===== src/rtl/tanh_act_pkg.sv =====
`default_nettype none
// ============================================================================
//  Module      : tanh_act_pkg
//  Description : Shared constants and helpers for the 4-bit tanh activation
//                feeders. The output code is offset binary, so a signed
//                pre-activation q maps to the code q + CODE_ZERO.
//  Revision    : 1.0 - initial release
// ============================================================================
package tanh_act_pkg;

    localparam int              CODE_W    = 4;
    localparam logic [3:0]      CODE_ZERO = 4'd8;
    localparam int              CODE_MIN  = -8;
    localparam int              CODE_MAX  = 7;

    // Ceiling log2, usable in constant expressions
    function automatic int clog2(input int value);
        int r;
        r = 0;
        for (int v = value - 1; v > 0; v = v >> 1) begin
            r = r + 1;
        end
        return r;
    endfunction

endpackage
`default_nettype wire


===== src/rtl/tanh_4bit_preact_quant.sv =====
`default_nettype none
// ============================================================================
//  Module      : tanh_4bit_preact_quant
//  Description : Combinational quantiser. Arithmetic right shift of the
//                accumulated sum (floor toward -inf), clamp to the signed
//                4-bit range, then convert to the offset-binary code.
//  Revision    : 1.0 - initial release
// ============================================================================
module tanh_4bit_preact_quant
    import tanh_act_pkg::*;
#(
    parameter int ACC_W = 12,
    parameter int SHIFT = 4
) (
    input  logic signed [ACC_W-1:0]  i_sum,
    output logic                     o_sat,
    output logic        [CODE_W-1:0] o_code
);

    localparam logic signed [ACC_W-1:0] c_q_max = ACC_W'(CODE_MAX);
    localparam logic signed [ACC_W-1:0] c_q_min = ACC_W'(CODE_MIN);

    logic signed [ACC_W-1:0] w_q;

    // Shift, clamp and re-bias; the 4-bit add wraps q into offset binary
    always_comb begin
        w_q    = i_sum >>> SHIFT;
        o_sat  = 1'b0;
        o_code = w_q[CODE_W-1:0] + CODE_ZERO;
        if (w_q > c_q_max) begin
            o_sat  = 1'b1;
            o_code = c_q_max[CODE_W-1:0] + CODE_ZERO;
        end else if (w_q < c_q_min) begin
            o_sat  = 1'b1;
            o_code = c_q_min[CODE_W-1:0] + CODE_ZERO;
        end
    end

endmodule
`default_nettype wire


===== src/rtl/tanh_4bit_preact_mac.sv =====
`default_nettype none
// ============================================================================
//  Module      : tanh_4bit_preact_mac
//  Description : Streams N_TERMS signed 4-bit x/w pairs, accumulates the
//                products and quantises each finished sum into a one-entry
//                valid/ready output slot feeding the tanh block's In[3:0].
//                The next vector accumulates while a result waits; only the
//                final term of a vector can be stalled.
//  Revision    : 1.0 - initial release
// ============================================================================
module tanh_4bit_preact_mac
    import tanh_act_pkg::*;
#(
    parameter int N_TERMS = 8,
    parameter int ACC_W   = 12,
    parameter int SHIFT   = 4
) (
    input  logic              clk,
    input  logic              rst,
    input  logic              clr,
    input  logic              s_valid,
    output logic              s_ready,
    input  logic [3:0]        x_data,
    input  logic [3:0]        w_data,
    output logic              m_valid,
    input  logic              m_ready,
    output logic [CODE_W-1:0] m_code,
    output logic              m_sat
);

    localparam int                 c_cnt_w    = (clog2(N_TERMS) < 1) ? 1 : clog2(N_TERMS);
    localparam logic [c_cnt_w-1:0] c_last_cnt = c_cnt_w'(N_TERMS - 1);

    if (N_TERMS < 2) begin : g_n_terms_check
        $error("N_TERMS must be at least 2");
    end
    if (ACC_W < 8 + clog2(N_TERMS)) begin : g_acc_w_check
        $error("ACC_W too narrow to hold N_TERMS products without wrap");
    end
    if (SHIFT < 0 || SHIFT > ACC_W - 4) begin : g_shift_check
        $error("SHIFT out of range 0..ACC_W-4");
    end

    logic [c_cnt_w-1:0]      r_cnt;
    logic signed [ACC_W-1:0] r_acc;
    logic                    r_m_valid;
    logic [CODE_W-1:0]       r_m_code;
    logic                    r_m_sat;

    logic                    w_last;
    logic                    w_s_ready;
    logic                    w_accept;
    logic signed [7:0]       w_prod;
    logic signed [ACC_W-1:0] w_total;
    logic                    w_sat;
    logic [CODE_W-1:0]       w_code;

    assign w_last    = (r_cnt == c_last_cnt);
    // Only the final term waits, and only if the slot stays occupied
    assign w_s_ready = !(w_last && r_m_valid && !m_ready);
    assign w_accept  = s_valid && w_s_ready && !clr;
    assign w_prod    = $signed(x_data) * $signed(w_data);
    assign w_total   = r_acc + ACC_W'(w_prod);

    tanh_4bit_preact_quant #(
        .ACC_W (ACC_W),
        .SHIFT (SHIFT)
    ) u_quant (
        .i_sum  (w_total),
        .o_sat  (w_sat),
        .o_code (w_code)
    );

    // Term counter and accumulator; clr aborts the vector, final term restarts it
    always_ff @(posedge clk or posedge rst) begin
        if (rst) begin
            r_acc <= '0;
            r_cnt <= '0;
        end else if (clr) begin
            r_acc <= '0;
            r_cnt <= '0;
        end else if (w_accept) begin
            if (w_last) begin
                r_acc <= '0;
                r_cnt <= '0;
            end else begin
                r_acc <= w_total;
                r_cnt <= r_cnt + c_cnt_w'(1);
            end
        end
    end

    // Output slot: loaded by the final term, emptied by the consumer, untouched by clr
    always_ff @(posedge clk or posedge rst) begin
        if (rst) begin
            r_m_valid <= 1'b0;
            r_m_code  <= CODE_ZERO;
            r_m_sat   <= 1'b0;
        end else if (w_accept && w_last) begin
            r_m_valid <= 1'b1;
            r_m_code  <= w_code;
            r_m_sat   <= w_sat;
        end else if (m_ready) begin
            r_m_valid <= 1'b0;
        end
    end

    assign s_ready = w_s_ready;
    assign m_valid = r_m_valid;
    assign m_code  = r_m_code;
    assign m_sat   = r_m_sat;

endmodule
`default_nettype wire


===== config.mk =====
export PLATFORM = asap7
export DESIGN_NAME = tanh_4bit_preact_mac
export DESIGN_NICKNAME = d
export VERILOG_FILES = /design/src/rtl/tanh_act_pkg.sv /design/src/rtl/tanh_4bit_preact_quant.sv /design/src/rtl/tanh_4bit_preact_mac.sv
export SDC_FILE = /design/constraint.sdc
export NUM_CORES = 1
export LEC_CHECK = 0
export BUFFER_PORTS_ARGS = -buffer_cell BUFx2_ASAP7_75t_R
export CAP_MARGIN = 20
export CORE_ASPECT_RATIO = 0.9
export CORE_UTILIZATION = 45
export CORNER = WC
export DETAILED_ROUTE_END_ITERATION = 6
export PLACE_DENSITY = 0.62
export SLEW_MARGIN = 40
export SYNTH_ARGS = -nofsm -noshare
export SYNTH_HDL_FRONTEND = slang
export SYNTH_SLANG_ARGS = --single-unit

===== constraint.sdc =====
# times in ps, capacitances in fF
create_clock -name clk -period 900 [get_ports clk]
set_clock_uncertainty 10 [all_clocks]
set_input_delay 0 -clock clk [delete_from_list [all_inputs] [get_ports clk]]
set_output_delay 0 -clock clk [all_outputs]
set_load 0.5 [all_outputs]

; ---- Yosys cells after proc, flatten, opt, wreduce, memory -nomap -nowiden
; Cells that the tools add are included.
; Widths: inputs -> output; s select.
[op_classes]
n_addsub = 3
mul = 1
div = 0
order_cmp = 2
n_eq_ne = 1
shift = 0
muxes = 12
n_bitwise = 0
n_reduce_logical = 10
[ops]
columns = op, count
row1 = $mux 12, 3
row2 = $add 12x8->12, 1
row3 = $mux 3, 3
row4 = $gt 8x4->1 const B, 1
row5 = $lt 8x4->1 const B, 1
row6 = $mul 4x4->8, 1
row7 = $mux 4, 2
row8 = $logic_and 1x1->1, 5
row9 = $add 4x4->4 const B, 1
row10 = $mux 1, 4
row11 = $reduce_bool 2->1, 2
row12 = $add 3x1->3 const B, 1
row13 = $eq 3x3->1 const B, 1
row14 = $logic_not 1->1, 3
[word_totals]
register_bits = 21
latch_bits = 0
ramBits = 0
mem_bits_ro = 0
input_bits = 13
out_inout_bits = 7
elab_cells = 34
n_memories = 0

; ---- Longest topological paths before layout
[depth]
depth_word = 8
ltp_mapped = 15
depth_no_buf = 15

; ---- Hierarchy
; A second synthesis with hierarchy kept.
[unflattened]
cells_unflattened = 254
area_unflattened_um2 = 32.295
[by_module_without_submodules]
columns = mod, n_inst, cells_each, area_each_um2, seq_area_each_um2
row1 = tanh_4bit_preact_mac, 1, 237, 30.793, 7.961
row2 = tanh_4bit_preact_quant, 1, 17, 1.502, 0.000

; ---- Worst setup path after synthesis
; No wires, ideal clock.
[synth_timing]
kind = input -> register
start = in w_data[1]
end = reg r_m_code[1] (netlist: m_code[1])
t_arrival_ps = 764.7
required_time_ps = 850.7
path_slack_ps = 86.0
cell_stages = 13
path_buffers = 1
path_cell_list = BUFx4f > NAND2x1 > FAx1 > INVx1 > FAx1 > FAx1 > AND2x2 > MAJx2 > OR4x1 > AND3x2 > OR3x1 > OA22x2 > AOI22x1
[synth_between]
elab_chain_len = 5
word_cells_on_any_way = 7
[synth_lines]
columns = element, line_no
row1 = "start, declared", tanh_4bit_preact_mac.sv:24  ; input logic [3:0] w_data,
row2 = $mul 4x4->8 *, tanh_4bit_preact_mac.sv:62  ; assign w_prod = $signed(x_data) * $signed(w_data);
row3 = $add 12x8->12 *, tanh_4bit_preact_mac.sv:63  ; assign w_total = r_acc + ACC_W'(w_prod);
row4 = $lt 8x4->1 / $add 4x4->4 (equally long branches), "tanh_4bit_preact_quant.sv:33, tanh_4bit_preact_quant.sv:29"
row5 = $mux 4, tanh_4bit_preact_quant.sv:33  ; end else if (w_q < c_q_min) begin
row6 = $mux 4 *, tanh_4bit_preact_quant.sv:30  ; if (w_q > c_q_max) begin
row7 = "end signal, assigned", tanh_4bit_preact_mac.sv:101  ; r_m_code <= w_code;
row8 = "end, declared", tanh_4bit_preact_mac.sv:47  ; logic [CODE_W-1:0] r_m_code;
; Every way passes the cells marked *; elsewhere a longest branch is shown, timed or not.
; A chain may end at the register's enable or synchronous reset.

; ---- Final worst setup path
[layout_timing]
start = reg r_acc[5]
end = reg r_m_code[1] (netlist: m_code[1])
[layout_between]
elab_chain_len = 4
word_cells_on_any_way = 6
[layout_lines]
columns = element, line_no
row1 = "start, declared", tanh_4bit_preact_mac.sv:45  ; logic signed [ACC_W-1:0] r_acc;
row2 = "start signal, assigned", tanh_4bit_preact_mac.sv:87  ; r_acc <= w_total;
row3 = $add 12x8->12 *, tanh_4bit_preact_mac.sv:63
row4 = $lt 8x4->1 / $add 4x4->4 (equally long branches), "tanh_4bit_preact_quant.sv:33, tanh_4bit_preact_quant.sv:29"
row5 = $mux 4, tanh_4bit_preact_quant.sv:33
row6 = $mux 4 *, tanh_4bit_preact_quant.sv:30
; Marked as above.

==> out/summary.txt <==
status: finished, final reports clean
cts bufs inserted: 3
part of the cycle the worst path needs: 92.4%
# IOs: 20
reg-to-reg startpoint: r_acc[5]$_DFFE_PP0P_
DR pass1 iterations: 3
Most Crowded Layer GR: M3
required time worst endpoint: 927 ps
M2 Usage GRT: 14.0%
register area share after synthesis: 23.7%
DRC Markers: 0
vias: 2289
Die Footprint: 113 µm²
M3 routed WL: 290 µm
CTS tree: done
register area: 7.96 µm²
Reg2Reg Setup Slack: 68 ps
Worst IR Drop VDD: 0.00161 V
Final min period: 832 ps
crit path DAT: 859 ps
Starting DRT DRC Count: 20
GRT Residual Overflow: 0
starting density of the core: 45.7%
HP Class: in2reg
critical path startpoint category: flip-flop
fillcell total: 430
RSZ-0062 raised after global routing: no
Crit path largest cell delay: 168 ps
Final Instance Count excl. Fillers: 366
area of the core: 73.5 µm²
vias in the first global route: 2293
wire per inst: 1.50 µm
critical path class: reg2reg
Leak: 362 nW
WP buf/inv: 0
Worst slew margin: 44.8%
cell count after synthesis: 254
R2R depth: 10
Post-synth top flop: DFFASRHQNx1
RePlAce Congestion: 0.520
Synth Cell Area: 33.5 µm²
wl on M2: 215 µm
first-pass GRT wire length: 961 µm
Max clock buf depth: 2
origin of the worst setup path: r_acc[5]$_DFFE_PP0P_
async set or reset register ratio after synthesis: 100%
Die Y: 10.2 µm
M4 usage: 1.32%
Netlist cell types: 39
Slew Limit Fails: 0
Final HPWL DP: 459 µm
Syn-to-layout area delta: 14.3%
crit-path cells: XNOR2x2, FAx1, FAx1, AOI21x1, AOI211x1, OR3x1, OR4x1, AND4x2, AO21x2, AOI22x1
CP max FO: 5
hold endpoint: r_acc[0]$_DFFE_PP0P_
Final Cell Area: 38.4 µm²
CP Capture Type: flip-flop
Worst Tran Pin Value: 177 ps
share of cells above drive strength 1: 39.2%
Hold Vio Cnt, Final: 0
most frequent CP cell: FAx1
# nets final: 333
placed cell areas: 37.0 µm²
family with the most delay on the worst path: adder cells
WL final: 548 µm
All-Layer GR Usage: 6.43%
Vias/cell: 6.25
# resized after CTS: 0
WHS: 8.09 ps
H-tree depth: 1
hold path start: w_data[0]
M4 wire len: 26 µm
Placed Cells: 349
M3 global-route usage: 14.3%
Chip Width: 11.1 µm
Avg Cell Area, Syn: 0.132 µm²
most frequent cells in the layout: 42 x BUFx2, 31 x INVx1, 22 x XNOR2x2
Clock Pin Slew Worst Setup and Hold Paths: 55 ps
final setup TNS: 0 ps
Final Power: 0.000197 W
row cnt: 30
Clock Tree Root: BUFx2
Ys Warns: 1
Finish-stage setup viols: 0
Achievable Freq: 1200 MHz
Worst Hold Depth: 4
PwrDens: 5140 nW/µm²
Multi-input gate area: 23.1 µm²
Sink Count: 21
commonest non-fill, non-tap cell in the layout: BUFx2
pin count of the biggest net entering global routing: 22
I/O Buffers: 19
synthesized flop and latch total: 21
Post-DRT Antenna Nets: 0
max-cap viol count: 0
Antenna diodes: 0
R2R Path End: m_code[1]$_DFFE_PP0P_
Worst-Skew Late Latency: 70 ps
slowest library cell on the worst path: FAx1
-- cells in the mapped netlist, types with 5 or more instances --
cell type | n | area, µm²
INVx1 | 31 | 1.36
NAND2x1 | 13 | 1.14
NOR2x1 | 13 | 1.14
OA21x2 | 10 | 1.02
OR3x1 | 19 | 1.66
OAI21x1 | 9 | 1.05
XNOR2x2 | 22 | 3.53
AND2x2 | 14 | 1.22
FAx1 | 13 | 2.65
AOI22x1 | 6 | 0.875
OAI22x1 | 7 | 1.02
DFFASRHQNx1 | 21 | 7.96
AO21x1 | 8 | 0.700
OR2x2 | 9 | 0.787
AND3x1 | 8 | 0.700
AOI211x1 | 5 | 0.875
-- repair_timing --
| item | 4_1_cts | 5_1_grt |
|---|---|---|
| hold buffers | 13 | 0 |
| setup endpoints to repair | 0 | 0 |
| setup buffers | 0 | 0 |
| hold endpoints to repair | 42 | 0 |
-- report_power, final --
| group | switching [W] | total (W) | internal [W] |
|---|---|---|---|
| combinational | 0.0000736 | 0.000152 | 0.0000778 |
| sequential | 0.00000841 | 0.0000326 | 0.0000242 |
| clock | 0.00000638 | 0.0000127 | 0.00000633 |
| total | 0.0000883 | 0.000197 | 0.000108 |
-- cells by family (layout without fill, tap and decap cells) --
family          count (synthesis)  in the layout  synth area share [%]
xor+xnor                       24             24                  11.5
other cells                     1             21                 0.130
simple gates                   86             86                  23.3
buf+inv                        42             74                  7.30
flops                          21             21                  23.7
compound gates                 65             65                  25.4
fa+ha+maj                      15             15                  8.69
-- tightest hold or removal path, stage by stage --
cell     delay, ps
BUFx2           30
AND2x2          43
OAI21x1         15
AO21x1          30
-- flip-flops by register name (all words and copies together) (netlist names) --
| register | flops |
|---|---|
| r_cnt | 3 |
| m_code | 4 |
| m_sat | 1 |
| m_valid | 1 |
| r_acc | 12 |
-- final cells by class --
| cell class | instances | share of cell area, % |
|---|---|---|
| clock buffer | 4 | 1.10 |
| inverter | 31 | 3.53 |
| multi-input combinational | 190 | 60.2 |
| sequential | 21 | 20.8 |
| tap | 60 | 4.56 |
| tie | 21 | 2.39 |
| timing repair buffer | 39 | 7.41 |
-- routing by layer --
metal  up-vias  share of wire, %
M1         917                 -
M2        1282                39
M3          70                53
M4          20               4.7
M5           0               2.7
M6           0                 0
M7           -                 0
-- through the flow --
stage	utilization, %	worst slack (ps)
4_1_cts	52.2	59.3
2_1_floorplan	-	86.0
3_3_place_gp	50.1	36.0
5_1_grt	52.2	34.5
3_5_place_dp	50.3	21.4
6_report	52.2	68.2
-- worst max path at each step --
| stage | endpoint | slack (ps) | depth (start not counted) |
|---|---|---|---|
| final | m_code[1]$_DFFE_PP0P_ | 68 | 10 |
| after global routing | m_code[0]$_DFFE_PP0P_ | 35 | 10 |
| after CTS | m_code[1]$_DFFE_PP0P_ | 59 | 10 |
| after detailed placement | m_code[1]$_DFFE_PP0P_ | 21 | 13 |
| after global placement | m_code[1]$_DFFE_PP0P_ | 36 | 13 |
| after floorplan | m_code[1]$_DFFE_PP0P_ | 86 | 13 |
Power figures use the tool's default switching activity.
